<file path="src/rtl/tone_sequencer_if.sv">
// ---------------------------------------------------------------------------
// tone_sequencer_if
// Groups the control inputs and tone outputs of tone_sequencer.
//   sw_code     : manual note code (4 bits)
//   play / stop : playback start / abort requests, level-sampled
//   loop_en     : repeat the scale forever when set
//   busy        : sequence running (NOTE or GAP)
//   note_idx    : current scale index, 0=DO1 .. 7=DO2
//   half_period : current toggle interval in cycles, 0 = silent
//   tone_out    : square-wave drive bit
//   done        : single-cycle pulse at the end of a non-looping sequence
// master = controller side (drives requests), slave = the sequencer itself.
// ---------------------------------------------------------------------------
interface tone_sequencer_if;
    logic [3:0]  sw_code;
    logic        play;
    logic        stop;
    logic        loop_en;
    logic        busy;
    logic [2:0]  note_idx;
    logic [31:0] half_period;
    logic        tone_out;
    logic        done;

    modport master (
        output sw_code, play, stop, loop_en,
        input  busy, note_idx, half_period, tone_out, done
    );

    modport slave (
        input  sw_code, play, stop, loop_en,
        output busy, note_idx, half_period, tone_out, done
    );
endinterface

</file>
<file path="src/rtl/tone_sequencer.sv">
// ---------------------------------------------------------------------------
// tone_sequencer
// Note sequencer and square-wave tone generator for the DE1-SoC player.
// In IDLE the switch code selects a tone directly; a play request steps
// through the DO1..DO2 scale, each note sounding NOTE_TICKS cycles followed
// by GAP_TICKS silent cycles.
// Ports:
//   clk_in  : system clock
//   reset_n : synchronous active-low reset
//   bus     : tone_sequencer_if.slave (requests in, tone/status out)
// ---------------------------------------------------------------------------
module tone_sequencer #(
    parameter int unsigned CLK_HZ     = 50_000_000,
    parameter int unsigned NOTE_TICKS = 25_000_000,
    parameter int unsigned GAP_TICKS  = 2_500_000
) (
    input  logic             clk_in,
    input  logic             reset_n,
    tone_sequencer_if.slave  bus
);

    typedef enum logic [1:0] {IDLE, NOTE, GAP} state_t;

    localparam int unsigned FREQ_HZ [8] = '{523, 587, 659, 698, 783, 880, 987, 1046};
    localparam logic [31:0] NOTE_LAST  = 32'(NOTE_TICKS - 1);
    localparam logic [31:0] GAP_LAST   = 32'(GAP_TICKS - 1);

    // Half-period divider per scale index, derived from the clock rate.
    logic [31:0] scale_tbl [8];

    generate
        for (genvar gi = 0; gi < 8; gi++) begin : g_scale
            assign scale_tbl[gi] = 32'((CLK_HZ / FREQ_HZ[gi]) / 2);
        end
    endgenerate

    state_t      state_reg, state_next;
    logic [31:0] tick_reg, tick_next;
    logic [2:0]  idx_reg, idx_next;
    logic [31:0] hp_reg, hp_next;
    logic        done_reg, done_next;
    logic [31:0] tone_cnt_reg;
    logic        tone_reg;

    logic [31:0] sw_hp;
    logic [2:0]  idx_inc;
    logic [31:0] tick_inc;

    assign idx_inc  = idx_reg + 3'd1;
    // Saturate rather than wrap so a stuck state can never alias a terminal count.
    assign tick_inc = (tick_reg == 32'hFFFF_FFFF) ? tick_reg : tick_reg + 32'd1;

    // Manual switch decode; codes outside the table are silence.
    always_comb begin
        sw_hp = '0;
        case (bus.sw_code)
            4'b0001: sw_hp = scale_tbl[0];
            4'b0011: sw_hp = scale_tbl[1];
            4'b0101: sw_hp = scale_tbl[2];
            4'b1001: sw_hp = scale_tbl[3];
            4'b0111: sw_hp = scale_tbl[4];
            4'b1011: sw_hp = scale_tbl[5];
            4'b1101: sw_hp = scale_tbl[6];
            4'b1111: sw_hp = scale_tbl[7];
            default: sw_hp = '0;
        endcase
    end

    always_comb begin
        state_next = state_reg;
        tick_next  = tick_reg;
        idx_next   = idx_reg;
        hp_next    = hp_reg;
        done_next  = 1'b0;

        case (state_reg)
            IDLE: begin
                hp_next   = sw_hp;
                idx_next  = 3'd0;
                tick_next = '0;
                if (bus.play && !bus.stop) begin
                    state_next = NOTE;
                    hp_next    = scale_tbl[0];
                end
            end

            NOTE: begin
                if (bus.stop) begin
                    state_next = IDLE;
                    idx_next   = 3'd0;
                    hp_next    = '0;
                    tick_next  = '0;
                end else if (tick_reg == NOTE_LAST) begin
                    state_next = GAP;
                    hp_next    = '0;
                    tick_next  = '0;
                end else begin
                    tick_next = tick_inc;
                end
            end

            GAP: begin
                // stop wins over the end-of-gap transition, including the final one.
                if (bus.stop) begin
                    state_next = IDLE;
                    idx_next   = 3'd0;
                    hp_next    = '0;
                    tick_next  = '0;
                end else if (tick_reg == GAP_LAST) begin
                    tick_next = '0;
                    if (idx_reg != 3'd7) begin
                        state_next = NOTE;
                        idx_next   = idx_inc;
                        hp_next    = scale_tbl[idx_inc];
                    end else if (bus.loop_en) begin
                        state_next = NOTE;
                        idx_next   = 3'd0;
                        hp_next    = scale_tbl[0];
                    end else begin
                        state_next = IDLE;
                        idx_next   = 3'd0;
                        hp_next    = '0;
                        done_next  = 1'b1;
                    end
                end else begin
                    tick_next = tick_inc;
                end
            end

            default: begin
                state_next = IDLE;
                idx_next   = 3'd0;
                hp_next    = '0;
                tick_next  = '0;
            end
        endcase
    end

    always_ff @(posedge clk_in) begin
        if (!reset_n) begin
            state_reg <= IDLE;
            tick_reg  <= '0;
            idx_reg   <= 3'd0;
            hp_reg    <= '0;
            done_reg  <= 1'b0;
        end else begin
            state_reg <= state_next;
            tick_reg  <= tick_next;
            idx_reg   <= idx_next;
            hp_reg    <= hp_next;
            done_reg  <= done_next;
        end
    end

    // Tone generator. A new divider value restarts the wave low on the same
    // edge it is loaded, so the first rising edge lands half_period cycles later.
    always_ff @(posedge clk_in) begin
        if (!reset_n) begin
            tone_cnt_reg <= '0;
            tone_reg     <= 1'b0;
        end else if (hp_next != hp_reg) begin
            tone_cnt_reg <= '0;
            tone_reg     <= 1'b0;
        end else if (hp_reg == 32'd0) begin
            tone_cnt_reg <= '0;
            tone_reg     <= 1'b0;
        end else if (tone_cnt_reg == hp_reg - 32'd1) begin
            tone_cnt_reg <= '0;
            tone_reg     <= ~tone_reg;
        end else begin
            tone_cnt_reg <= tone_cnt_reg + 32'd1;
        end
    end

    assign bus.busy        = (state_reg != IDLE);
    assign bus.note_idx    = idx_reg;
    assign bus.half_period = hp_reg;
    assign bus.tone_out    = tone_reg;
    assign bus.done        = done_reg;

endmodule
</file>
<file path="src/flat_wrapper.sv">
// flat-port wrapper written by rule: the top's interface ports become plain ports
module tone_sequencer_flat 
#(
    parameter int unsigned CLK_HZ     = 50_000_000,
    parameter int unsigned NOTE_TICKS = 25_000_000,
    parameter int unsigned GAP_TICKS  = 2_500_000
)
  (clk_in, reset_n, bus_sw_code, bus_play, bus_stop, bus_loop_en, bus_busy, bus_note_idx, bus_half_period, bus_tone_out, bus_done);
  tone_sequencer_if bus_i ();
  input  logic clk_in;
  input  logic reset_n;
  input wire logic [$bits(bus_i.sw_code)-1:0] bus_sw_code;
  input wire logic [$bits(bus_i.play)-1:0] bus_play;
  input wire logic [$bits(bus_i.stop)-1:0] bus_stop;
  input wire logic [$bits(bus_i.loop_en)-1:0] bus_loop_en;
  output wire logic [$bits(bus_i.busy)-1:0] bus_busy;
  output wire logic [$bits(bus_i.note_idx)-1:0] bus_note_idx;
  output wire logic [$bits(bus_i.half_period)-1:0] bus_half_period;
  output wire logic [$bits(bus_i.tone_out)-1:0] bus_tone_out;
  output wire logic [$bits(bus_i.done)-1:0] bus_done;
  assign bus_i.sw_code = bus_sw_code;
  assign bus_i.play = bus_play;
  assign bus_i.stop = bus_stop;
  assign bus_i.loop_en = bus_loop_en;
  assign bus_busy = bus_i.busy;
  assign bus_note_idx = bus_i.note_idx;
  assign bus_half_period = bus_i.half_period;
  assign bus_tone_out = bus_i.tone_out;
  assign bus_done = bus_i.done;
  tone_sequencer #(.CLK_HZ(CLK_HZ), .NOTE_TICKS(NOTE_TICKS), .GAP_TICKS(GAP_TICKS)) u_core (.clk_in(clk_in), .reset_n(reset_n), .bus(bus_i));
endmodule
</file>
<file path="config.mk">
export PLATFORM = asap7
export DESIGN_NAME = tone_sequencer_flat
export DESIGN_NICKNAME = d
export VERILOG_FILES = /design/src/rtl/tone_sequencer_if.sv /design/src/rtl/tone_sequencer.sv /design/src/flat_wrapper.sv
export SDC_FILE = /design/constraint.sdc
export NUM_CORES = 1
export LEC_CHECK = 0
export BUFFER_PORTS_ARGS = -buffer_cell BUFx2_ASAP7_75t_R
export CAP_MARGIN = 15
export CORE_ASPECT_RATIO = 0.6
export CORE_UTILIZATION = 55
export CORNER = TC
export DETAILED_ROUTE_END_ITERATION = 8
export PLACE_DENSITY_LB_ADDON = 0.08
export SYNTH_ARGS = -nofsm -noshare
export SYNTH_HDL_FRONTEND = slang
export SYNTH_SLANG_ARGS = --single-unit
</file>
<file path="constraint.sdc">
# times in ps, capacitances in fF
create_clock -name clk_in -period 560 [get_ports clk_in]
set_input_delay 84 -clock clk_in [delete_from_list [all_inputs] [get_ports clk_in]]
set_output_delay 84 -clock clk_in [all_outputs]
set_load 2 [all_outputs]
</file>
== Word level (Yosys, flattened, before mapping) ==
Memories as Yosys holds them, arrays and structs flattened.
Index checks and enable logic that the tools add are counted.
Operators by class
  add/sub/neg operators: 4
  order comparisons: 1
  equal/unequal tests: 20
  muxes and demuxes: 31
  bitwise gates (word level): 5
  reduce and logical (&&, ||, !) cells: 10
Operator list (number)
  $mux W32: 12
  $pmux W16 S8: 1
  $pmux W32 S3: 1
  $add A32 B1 Y32 const B: 2
  $pmux W32 S2: 1
  $eq A32 B22 Y1 const B: 1
  $eq A32 B25 Y1 const B: 1
  $eq A32 B32 Y1: 1
  $eq A32 B32 Y1 const B: 1
  $logic_not A32 Y1: 1
  $mux W16: 2
  $ne A32 B32 Y1: 1
  $sub A32 B1 Y32 const B: 1
  $eq A4 B4 Y1 const B: 4
  $mux W2: 6
  $mux W3: 4
  $eq A4 B3 Y1 const B: 2
  $ne A3 B2 Y1 const B: 2
  $pmux W2 S3: 1
  $pmux W3 S2: 1
  $reduce_or A5 Y1: 1
  $eq A4 B1 Y1 const B: 1
  $eq A4 B2 Y1 const B: 1
  $ge A4 B4 Y1 const B: 1
  17 further kinds: 21
Word-level totals
  register bits after elaboration: 103
  ROM bits: 256
  input port bits: 9
  output and inout bits: 38
  word-level logic and storage cells: 79
  memories kept: 1
Memories
  (no name shown): depth 8, width 32, read ports 1, clocked after memory_dff 0, write ports 0, RTL line tone_sequencer.sv:114  | hp_next = scale_tbl[idx_inc];

== Longest topological paths before layout ==
Gate-level depths: netlist of the first run.
  word-level depth: 11
  mapped depth: 12
  gate-level depth less buffers: 9

== Least setup slack after synthesis of the first run ==
OpenSTA, ideal clock, no wires.
  path kind: reg2reg
  from: register u_core.tone_cnt_reg[1]
  to: register u_core.tone_cnt_reg[31]
  setup time: 17.2 ps
  data arrival time: 529.2 ps
  required time: 542.8 ps
  path slack: 13.7 ps
  stages on the path, launching flop included: 11
  buffers on the path: 1
  period minus slack after synthesis: 546.3 ps
  path through: DFFHQNx1 > BUFx3 > OR5x1 > OR5x1 > OR5x1 > OR5x1 > OR4x1 > OR4x1 > OR4x1 > XOR2x2 > AND2x2
On the way
  cells in the longest elaborated chain, start to end: 2
  elaborated cells between the ends (all ways): 3
  those cells by class: add/sub (1); eq/ne (1); reduce/logical (1)
Ends and longest elaborated chain
  from (decl): RTL line tone_sequencer.sv:42  | logic [31:0] tone_cnt_reg;
  from (signal assigned): RTL line tone_sequencer.sv:171  | tone_cnt_reg <= tone_cnt_reg + 32'd1;
  branches (longest 2 deep; another with $add A32 B1 Y32)
Parallel ways; which one is timed is not known.
A chain may end at the register's enable or synchronous reset.

== Worst setup path after layout of the first run ==
  from: register u_core.tone_cnt_reg[3]
  to: register u_core.tone_cnt_reg[31]
Same word-level chain as after synthesis.

==> results.py, run 1 <==
metrics = {
    "grt": {
        "grt_start_max_net_pins": 28,
        "grt-ovfl-total": 0,
        "grt_pass1_vias": 6308,
        "grt_pass1_wl_mm": 3.06,
        "track_usage": 0.102,
    },
    "timing": {
        "slew_headroom": 0.620,
        "rsz0062_at_grt": "false",
        "min_period_over_period": 0.953,
        "timing.fmax_ghz": 1.87,
        "skew_ps": 6.38,
        "tightestPinTransition_ps": 122,
        "hold_viol": 0,
        "setup_tns_ps": 0,
        "slew_viol_final": 0,
        "whs_ps": 43.2,
        "timing.final.crit_period_ps": 534,
        "finalSetupViolations": 0,
    },
    "yosys": {
        "ys_types": 36,
        "ys.flop_type": "DFFHQNx1",
        "synth_fa_ha_area_frac": 0.00140,
        "syn_avg_cell_area_um2": 0.124,
        "synth_compound_area_frac": 0.166,
        "yosysSeqAreaShare": 0.320,
        "synth-simple-area-share": 0.343,
        "yosysWarnings": 1,
        "syn_nets": 763,
        "syn_inst": 754,
        "synth-seq-cells": 103,
        "synth-xor-area-share": 0.110,
        "synthArstFlopShare": 0,
        "syn_area_um2": 93.9,
        "synth_comb_area_leader": "simple AND/OR/NAND/NOR gates",
    },
    "clocking": {
        "clk_latency_ps": 70,
        "cts-root-buf": "BUFx4",
        "cts_resized": 0,
        "htreeDepth": 3,
        "cts_setup_buffers": 0,
        "cts_hold_buf": 0,
        "cts_max_path_buffers": 2,
        "tritoncts": "built",
        "cts_sinks": 103,
        "path_clk_slew_ps": 32,
        "cts_buffers": 9,
    },
    "detailed_routing": {
        "wl_m2_um": 837,
        "drtIter0Drc": 214,
        "drcViolationCount": 0,
        "vias_per_cell": 8.02,
        "routed_wl_mm": 1.94,
        "vias": 7012,
        "firstDrtPassIters": 4,
        "m3_length_um": 894,
        "routedWlPerCell_um": 2.22,
        "ant_nets": 0,
        "wl_m4_um": 174,
    },
    "layout": {
        "n_antenna_cell": 0,
        "layout_common_cells": "103 x DFFHQNx1, 72 x INVx1, 71 x AND3x1, 53 x AND2x2, 46 x BUFx2",
        "final_common_cell": "DFFHQNx1",
        "num-fill-cells": 899,
        "fin_nets": 805,
        "area_delta_synth_final_pct": 7.12,
        "multi_input_area_um2": 58.2,
        "utilization": 0.599,
        "drive_gt1_frac": 0.318,
        "regArea_um2": 30.0,
        "fin_area_um2": 101,
    },
    "placement": {
        "io_buffers": 46,
        "routabilityCongestion": 0.577,
        "dpl.hpwl_mm": 1.49,
        "dpl_cell_area_um2": 98.6,
    },
    "floorplanning": {
        "core_area_um2": 168,
        "die_width_um": 18.9,
        "die_area_um2": 229,
        "io_pins": 47,
        "rows": 37,
        "start_util": 0.559,
        "dieHeight_um": 12.1,
    },
    "pwr": {
        "p_per_area_mw_per_mm2": 5300,
        "ir_drop_mv": 2.13,
        "power.leakage_nw": 95.1,
    },
    "critical_path": {
        "cp-startpoint": "u_core.tone_cnt_reg[3]",
        "path_class": "register to register",
        "critPathRequiredTime_ps": 618,
        "reg2reg_from": "u_core.tone_cnt_reg[3]",
        "crit-reg2reg-capture": "u_core.tone_cnt_reg[31]",
        "reg2reg_slack_ps": 26,
        "rr_worst_depth": 9,
        "cp_max_fo": 5,
        "startpoint_type": "register",
        "crit_end": "u_core.tone_cnt_reg[31]",
        "worstPathArrival_ps": 592,
        "crit_path_end_kind": "register",
    },
    "status": {
        "status": "finished, final reports clean",
    },
    "flow_run": {
        "cap_violations": 0,
    },
    "worst_hold_path": {
        "hp-start": "bus_loop_en",
        "hp-class": "input port to register",
    },
}
==> power by group <==
group          total [W]  internal (W)  leakage (nW)  switching (W)
Clock           0.000134     0.0000603          2.54      0.0000738
Combinational   0.000165     0.0000833          69.9      0.0000821
Sequential      0.000234      0.000226          22.6     0.00000770
Total           0.000533      0.000369          95.1       0.000164
==> through the flow <==
step                      cells  setup WS [ps]  power, W
after floorplan             754           13.7  0.000384
after global placement      859           38.0  0.000406
after detailed placement    859           28.0  0.000407
after CTS                   874           26.2  0.000534
after global routing        874           16.1  0.000549
final                       874           26.4  0.000533
==> per-layer routing <==
layer,vias up,GRT usage,part of all wire
M1,2721,-,-
M2,3832,0.256,0.43
M3,415,0.194,0.46
M4,44,0.0317,0.090
M5,0,0.0175,0.016
M6,0,0,0
M7,-,0,0
==> logic make-up after synthesis <==
group,after synthesis
flops,103
xor+xnor,64
buf+inv,106
fa+ha+maj,1
simple gates,346
compound gates,134
==> layout make-up <==
cell class / instances / share of cell area
multi-input combinational: 545 / 0.579
sequential: 103 / 0.299
timing repair buffer: 65 / 0.0505
inverter: 72 / 0.0313
tap: 74 / 0.0215
clock buffer: 12 / 0.0167
clock inverter: 3 / 0.00261
==> synthesized netlist by cell type (3+ instances only) <==
cell type  count  area share
AO32x1         4      0.0050
OA211x2        8      0.0099
NOR2x1        34       0.032
AND5x1        14       0.017
XOR2x2        22       0.038
XNOR2x2       41       0.070
OR4x1         17       0.018
AND3x1        71       0.066
OR3x1         38       0.035
AND4x1        35       0.038
AOI211x1       3      0.0056
AOI21x1        9       0.011
OA21x2        16       0.017
AND2x2        53       0.049
OR2x2         21       0.020
OA22x2         6      0.0093
BUFx2         33       0.026
OAI21x1       22       0.027
OR5x1         12       0.015
NOR3x1         4      0.0068
DFFHQNx1     103        0.32
INVx1         72       0.034
AO21x1        45       0.042
AO22x1         8       0.011
NAND2x1       45       0.042
OAI22x1        3      0.0047
==> worst min-delay path by stage <==
| stage | slack, ps | to | cells after the start |
|---|---|---|---|
| after floorplan | 53 | u_core.tick_reg[31] | 1 |
| after global placement | 55 | u_core.tick_reg[31] | 1 |
| after detailed placement | 56 | u_core.tick_reg[31] | 1 |
| after CTS | 41 | u_core.bus.done | 3 |
| after global routing | 39 | u_core.bus.done | 3 |
| final | 43 | u_core.bus.done | 3 |
==> worst max-delay path: stages, from the launching register on <==
cell and delay (ps):
DFFHQNx1 71, OR5x1 55, OR5x1 51, OR5x1 64, OR5x1 69, OR4x1 59, OR4x1 54, OR4x1 44
XOR2x2 36, AND2x2 19
Power figures use the tool's default switching activity.
==> run 2: changes to the inputs <==
--- a/config.mk
+++ b/config.mk
@@ -13,2 +13,3 @@
 export DETAILED_ROUTE_END_ITERATION = 8
+export GPL_TIMING_DRIVEN = 0
 export PLACE_DENSITY_LB_ADDON = 0.08
--- a/constraint.sdc
+++ b/constraint.sdc
@@ -4,2 +4,2 @@
 set_output_delay 84 -clock clk_in [all_outputs]
-set_load 2 [all_outputs]
+set_load 0.5 [all_outputs]
==> run 2 against run 1 <==
Net effect:
- clock power is 27% higher
- register-to-register slack worse by 15 ps
- non-clock buffer count is 16 higher
- via count is 0.34% higher
- clock skew is 0.62 ps lower
- global-route usage is 0.24 points higher
- flip-flop and latch count stayed put
- total power is 6.6% higher
==> results.py, run 2 (same netlist as run 1, synthesis figures left out) <==
metrics = {
    "status": {
        "status": "finished, final reports clean",
    },
    "critical_path": {
        "path_class": "register to register",
        "path_buf_inv": 1,
        "slowest_stage": "OR5x2",
        "cp_max_fo": 7,
        "crit_path_end_kind": "register",
        "crit_family": "simple AND/OR/NAND/NOR gates",
        "worstPathCellList": "BUFx3 > OR5x2 > OR5x1 > OR5x1 > OR5x1 > OR4x1 > OR4x1 > OR4x1 > XOR2x2 > AND2x2",
        "slowest_delay_ps": 70,
        "startpoint_type": "register",
        "critPathRequiredTime_ps": 620,
        "worstPathArrival_ps": 609,
    },
    "detailed_routing": {
        "m3_length_um": 913,
        "ant_nets": 0,
        "wl_m4_um": 177,
        "vias": 7036,
        "drcViolationCount": 0,
        "wl_m2_um": 847,
        "drtIter0Drc": 154,
        "routed_wl_mm": 1.97,
        "vias_per_cell": 7.90,
        "routedWlPerCell_um": 2.21,
        "firstDrtPassIters": 4,
    },
    "timing": {
        "hold_viol": 0,
        "tightestPinTransition_ps": 68.6,
        "finalSetupViolations": 0,
        "timing.fmax_ghz": 1.82,
        "slew_headroom": 0.785,
        "skew_ps": 5.76,
        "rsz0062_at_grt": "false",
        "slew_viol_final": 0,
        "setup_tns_ps": 0,
        "min_period_over_period": 0.979,
        "timing.final.crit_period_ps": 548,
        "whs_ps": 44.5,
        "worst_slack_ps": 11.7,
    },
    "clocking": {
        "path_clk_slew_ps": 30,
        "cts_sinks": 103,
        "cts_max_path_buffers": 2,
        "cts_hold_buf": 0,
        "clk_latency_ps": 69,
        "cts_buffers": 9,
        "htreeDepth": 3,
        "tritoncts": "built",
        "cts-root-buf": "BUFx4",
    },
    "worst_hold_path": {
        "hp-class": "input port to register",
    },
    "placement": {
        "dpl.hpwl_mm": 1.52,
        "io_buffers": 44,
        "pre_cts_slack_ps": -24.1,
        "routabilityCongestion": 0.590,
        "dp.cells": 872,
    },
    "layout": {
        "layout_common_cells": "102 x DFFHQNx1, 78 x BUFx2, 72 x INVx1, 71 x AND3x1, 53 x AND2x2",
        "n_antenna_cell": 0,
        "final_common_cell": "DFFHQNx1",
        "area_delta_synth_final_pct": 8.90,
        "drive_gt1_frac": 0.334,
        "final_cells": 891,
        "fin_nets": 821,
    },
    "floorplanning": {
        "core_area_um2": 168,
        "io_pins": 47,
        "rows": 37,
        "start_util": 0.559,
        "dieHeight_um": 12.1,
        "die_width_um": 18.9,
        "die_area_um2": 229,
    },
    "grt": {
        "track_usage": 0.105,
        "grt_start_max_net_pins": 17,
        "grt_pass1_wl_mm": 3.13,
        "grt_pass1_vias": 6364,
        "grt-ovfl-total": 0,
    },
    "pwr": {
        "pwr-share-comb": 0.290,
        "switchingPower_w": 0.000162,
        "pwr-share-seq": 0.410,
        "internal-power_w": 0.000406,
        "ir_drop_mv": 1.67,
        "power.leakage_nw": 97.2,
        "p_per_area_mw_per_mm2": 5560,
        "switching_share": 0.286,
        "p_clk_frac": 0.300,
    },
    "flow_run": {
        "cap_violations": 0,
    },
}
[run 2: power by group through the flow]
stage,Combinational (W),Clock [W],Sequential (W)
after detailed placement,0.000163,0,0.000243
after floorplan,0.000139,0,0.000241
final,0.000165,0.000170,0.000233
after global routing,0.000172,0.000178,0.000234
after global placement,0.000162,0,0.000243
after CTS,0.000164,0.000171,0.000233
[run 2: layer usage]
metal	vias up	global-route usage	part of all wire
M4	51	0.0261	0.090
M2	3817	0.263	0.43
M7	-	0	0
M5	0	0.0171	0.016
M3	414	0.204	0.46
M1	2754	-	-
M6	0	0	0
[run 2: per-stage QoR]
stage	power, W	cell area, um^2	utilization
floorplan	0.000380	93.9	-
global placement	0.000405	99.2	0.591
detailed placement	0.000406	99.2	0.591
CTS	0.000568	102	0.609
global route	0.000584	102	0.609
finish	0.000568	102	0.609
[run 2: worst paths after layout]
| path | cells after the start | start | slack (ps) | to |
|---|---|---|---|---|
| hold reg to reg | 1 | u_core.tick_reg[31] | 59 | u_core.tick_reg[31] |
| hold / removal | 3 | bus_loop_en | 45 | u_core.bus.done |
| setup reg to reg | 10 | u_core.tone_cnt_reg[1] | 12 | u_core.tone_cnt_reg[31] |
| setup / recovery | 10 | u_core.tone_cnt_reg[1] | 12 | u_core.tone_cnt_reg[31] |
[run 2: layout make-up]
| cell class | count | area [um^2] |
|---|---|---|
| fillers | 912 | 65.6 |
| multi-input cells | 545 | 58.2 |
| flip-flops and latches | 103 | 30.0 |
| repair buffers | 47 | 3.47 |
| inverters | 72 | 3.15 |
| clock buffers | 15 | 2.62 |
| plain buffers | 34 | 2.49 |
| well taps | 74 | 2.16 |
| clock inverters | 1 | 0.0729 |
[run 2: what timing repair did]
item / CTS / global route
setup buffers: 3 / 0
endpoints found under the setup margin: 2 / 1
gates resized for setup: 1 / 1
pin swaps: 3 / 0
[run 2: worst min-delay path, delay by kind of cell]
family                 cells  cell delay (ps)
buffers and inverters      1               16
AND/OR/NAND/NOR            2               30
==> run 3: changes to the inputs <==
Settings changed: PLACE_DENSITY from default to 0.85, PLACE_DENSITY_LB_ADDON 0.08 to default.
==> run 3 against run 2 <==
Net effect:
- maximum frequency increased by 0.33%
- hold slack lost 5.2 ps
- sequential power barely moved
- critical path depth stayed put
- core utilization increased by 0.33 points
==> results.py, run 3 (same netlist as run 1, synthesis figures left out) <==
metrics = {
    "pwr": {
        "pwr-share-comb": 0.310,
        "switchingPower_w": 0.000185,
        "p_per_area_mw_per_mm2": 5230,
        "ir_drop_mv": 1.58,
        "p_clk_frac": 0.257,
        "internal-power_w": 0.000352,
        "power.leakage_nw": 96.2,
        "switching_share": 0.344,
        "pwr-share-seq": 0.433,
    },
    "detailed_routing": {
        "routedWlPerCell_um": 2.20,
        "vias": 7170,
        "firstDrtPassIters": 4,
        "routed_wl_mm": 1.96,
        "vias_per_cell": 8.03,
        "drcViolationCount": 0,
        "drtIter0Drc": 235,
        "ant_nets": 0,
    },
    "grt": {
        "grt-ovfl-total": 0,
        "grt_start_max_net_pins": 23,
        "grt_pass1_wl_mm": 3.11,
        "busiest_layer": "M2",
        "grtUsagem2": 0.285,
        "track_usage": 0.103,
        "grt_pass1_vias": 6319,
        "globalRoutem3Util": 0.173,
        "grt_use_m4": 0.0361,
    },
    "clocking": {
        "cts_buffers": 9,
        "path_clk_slew_ps": 37,
        "cts_hold_buf": 0,
        "clk_latency_ps": 74,
        "htreeDepth": 3,
        "cts_max_path_buffers": 2,
        "cts_sinks": 103,
        "tritoncts": "built",
        "cts-root-buf": "BUFx4",
    },
    "critical_path": {
        "critPathRequiredTime_ps": 622,
        "startpoint_type": "register",
        "rr_worst_depth": 10,
        "crit-reg2reg-capture": "u_core.tone_cnt_reg[31]",
        "path_class": "register to register",
        "cp_max_fo": 7,
        "crit_path_end_kind": "register",
        "worstPathArrival_ps": 609,
        "reg2reg_from": "u_core.tone_cnt_reg[1]",
        "reg2reg_slack_ps": 13,
    },
    "placement": {
        "io_buffers": 44,
        "routabilityCongestion": 0.607,
        "pre_cts_slack_ps": -21.8,
        "dpl.hpwl_mm": 1.52,
        "dp.cells": 872,
    },
    "status": {
        "status": "finished, final reports clean",
    },
    "timing": {
        "slew_headroom": 0.780,
        "timing.final.crit_period_ps": 547,
        "tightestPinTransition_ps": 70.4,
        "slew_viol_final": 0,
        "hold_viol": 0,
        "setup_tns_ps": 0,
        "finalSetupViolations": 0,
        "rsz0062_at_grt": "false",
        "timing.fmax_ghz": 1.83,
        "min_period_over_period": 0.976,
        "skew_ps": 9.03,
        "whs_ps": 39.3,
        "worst_slack_ps": 13.5,
    },
    "layout": {
        "multi_input_area_um2": 58.2,
        "utilization": 0.612,
        "fin_nets": 823,
        "area_delta_synth_final_pct": 9.49,
        "drive_gt1_frac": 0.335,
        "regArea_um2": 30.0,
        "final_cells": 893,
        "final_common_cell": "DFFHQNx1",
        "layout_common_cells": "102 x DFFHQNx1, 77 x BUFx2, 72 x INVx1, 71 x AND3x1, 53 x AND2x2",
        "n_antenna_cell": 0,
        "num-fill-cells": 881,
    },
    "floorplanning": {
        "io_pins": 47,
        "die_area_um2": 229,
        "die_width_um": 18.9,
        "core_area_um2": 168,
        "rows": 37,
        "start_util": 0.559,
        "dieHeight_um": 12.1,
    },
    "worst_hold_path": {
        "hp-class": "input port to register",
        "min_path_cells": 3,
        "min_to": "u_core.bus.done",
        "hp-start": "bus_loop_en",
    },
    "flow_run": {
        "cap_violations": 0,
    },
}
-- run 3: what timing repair did --
action | in CTS | in global routing
setup buffers | 3 | 2
pin swaps | 2 | 1
gates cloned | 0 | 0
gates resized for setup | 1 | 0
setup endpoints to repair | 2 | 1
-- run 3: cell type report --
class / instances / area share
flip-flops and latches: 103 / 0.292
plain buffers: 34 / 0.0243
multi-input cells: 545 / 0.566
clock buffers: 9 / 0.00894
well taps: 74 / 0.0210
repair buffers: 49 / 0.0355
clock inverters: 7 / 0.0211
inverters: 72 / 0.0306
-- run 3: metrics by stage --
step | power, W | cell area, um^2
after floorplan | 0.000380 | 93.9
after global placement | 0.000405 | 99.2
after detailed placement | 0.000407 | 99.2
after CTS | 0.000535 | 103
after global routing | 0.000550 | 103
final | 0.000537 | 103
-- run 3: worst max path at each step --
stage                                       from                      end  slack (ps)  cells past startpoint
final                     u_core.tone_cnt_reg[1]  u_core.tone_cnt_reg[31]          13                     10
after global routing      u_core.tone_cnt_reg[1]  u_core.tone_cnt_reg[31]         0.4                     10
after CTS                 u_core.tone_cnt_reg[1]  u_core.tone_cnt_reg[31]          13                     10
after detailed placement  u_core.tone_cnt_reg[0]  u_core.tone_cnt_reg[31]         -22                      9
after global placement    u_core.tone_cnt_reg[0]  u_core.tone_cnt_reg[31]         -20                      9
after floorplan           u_core.tone_cnt_reg[1]  u_core.tone_cnt_reg[31]          14                     10
-- run 3: per-layer routing --
layer,up-vias,routed length [um],part of all wire
M5,0,25,0.013
M4,39,294,0.15
M6,0,0,0
M7,-,0,0
M2,3838,846,0.43
M3,534,797,0.41
M1,2759,-,-
-- run 3: power groups by stage --
stage | clock, W | sequential [W] | combinational, W
floorplan | 0 | 0.000241 | 0.000139
global placement | 0 | 0.000243 | 0.000163
detailed placement | 0 | 0.000243 | 0.000164
CTS | 0.000137 | 0.000233 | 0.000165
global route | 0.000144 | 0.000233 | 0.000173
finish | 0.000138 | 0.000233 | 0.000166
-- run 3: worst max-delay path, stage by stage, from the launching register on --
cell      delay, ps
DFFHQNx1         54
BUFx3            28
OR5x1            56
OR5x1            65
OR5x1            68
OR5x1            59
OR4x1            56
OR4x1            54
OR4x1            43
XOR2x2           34
AND2x2           19
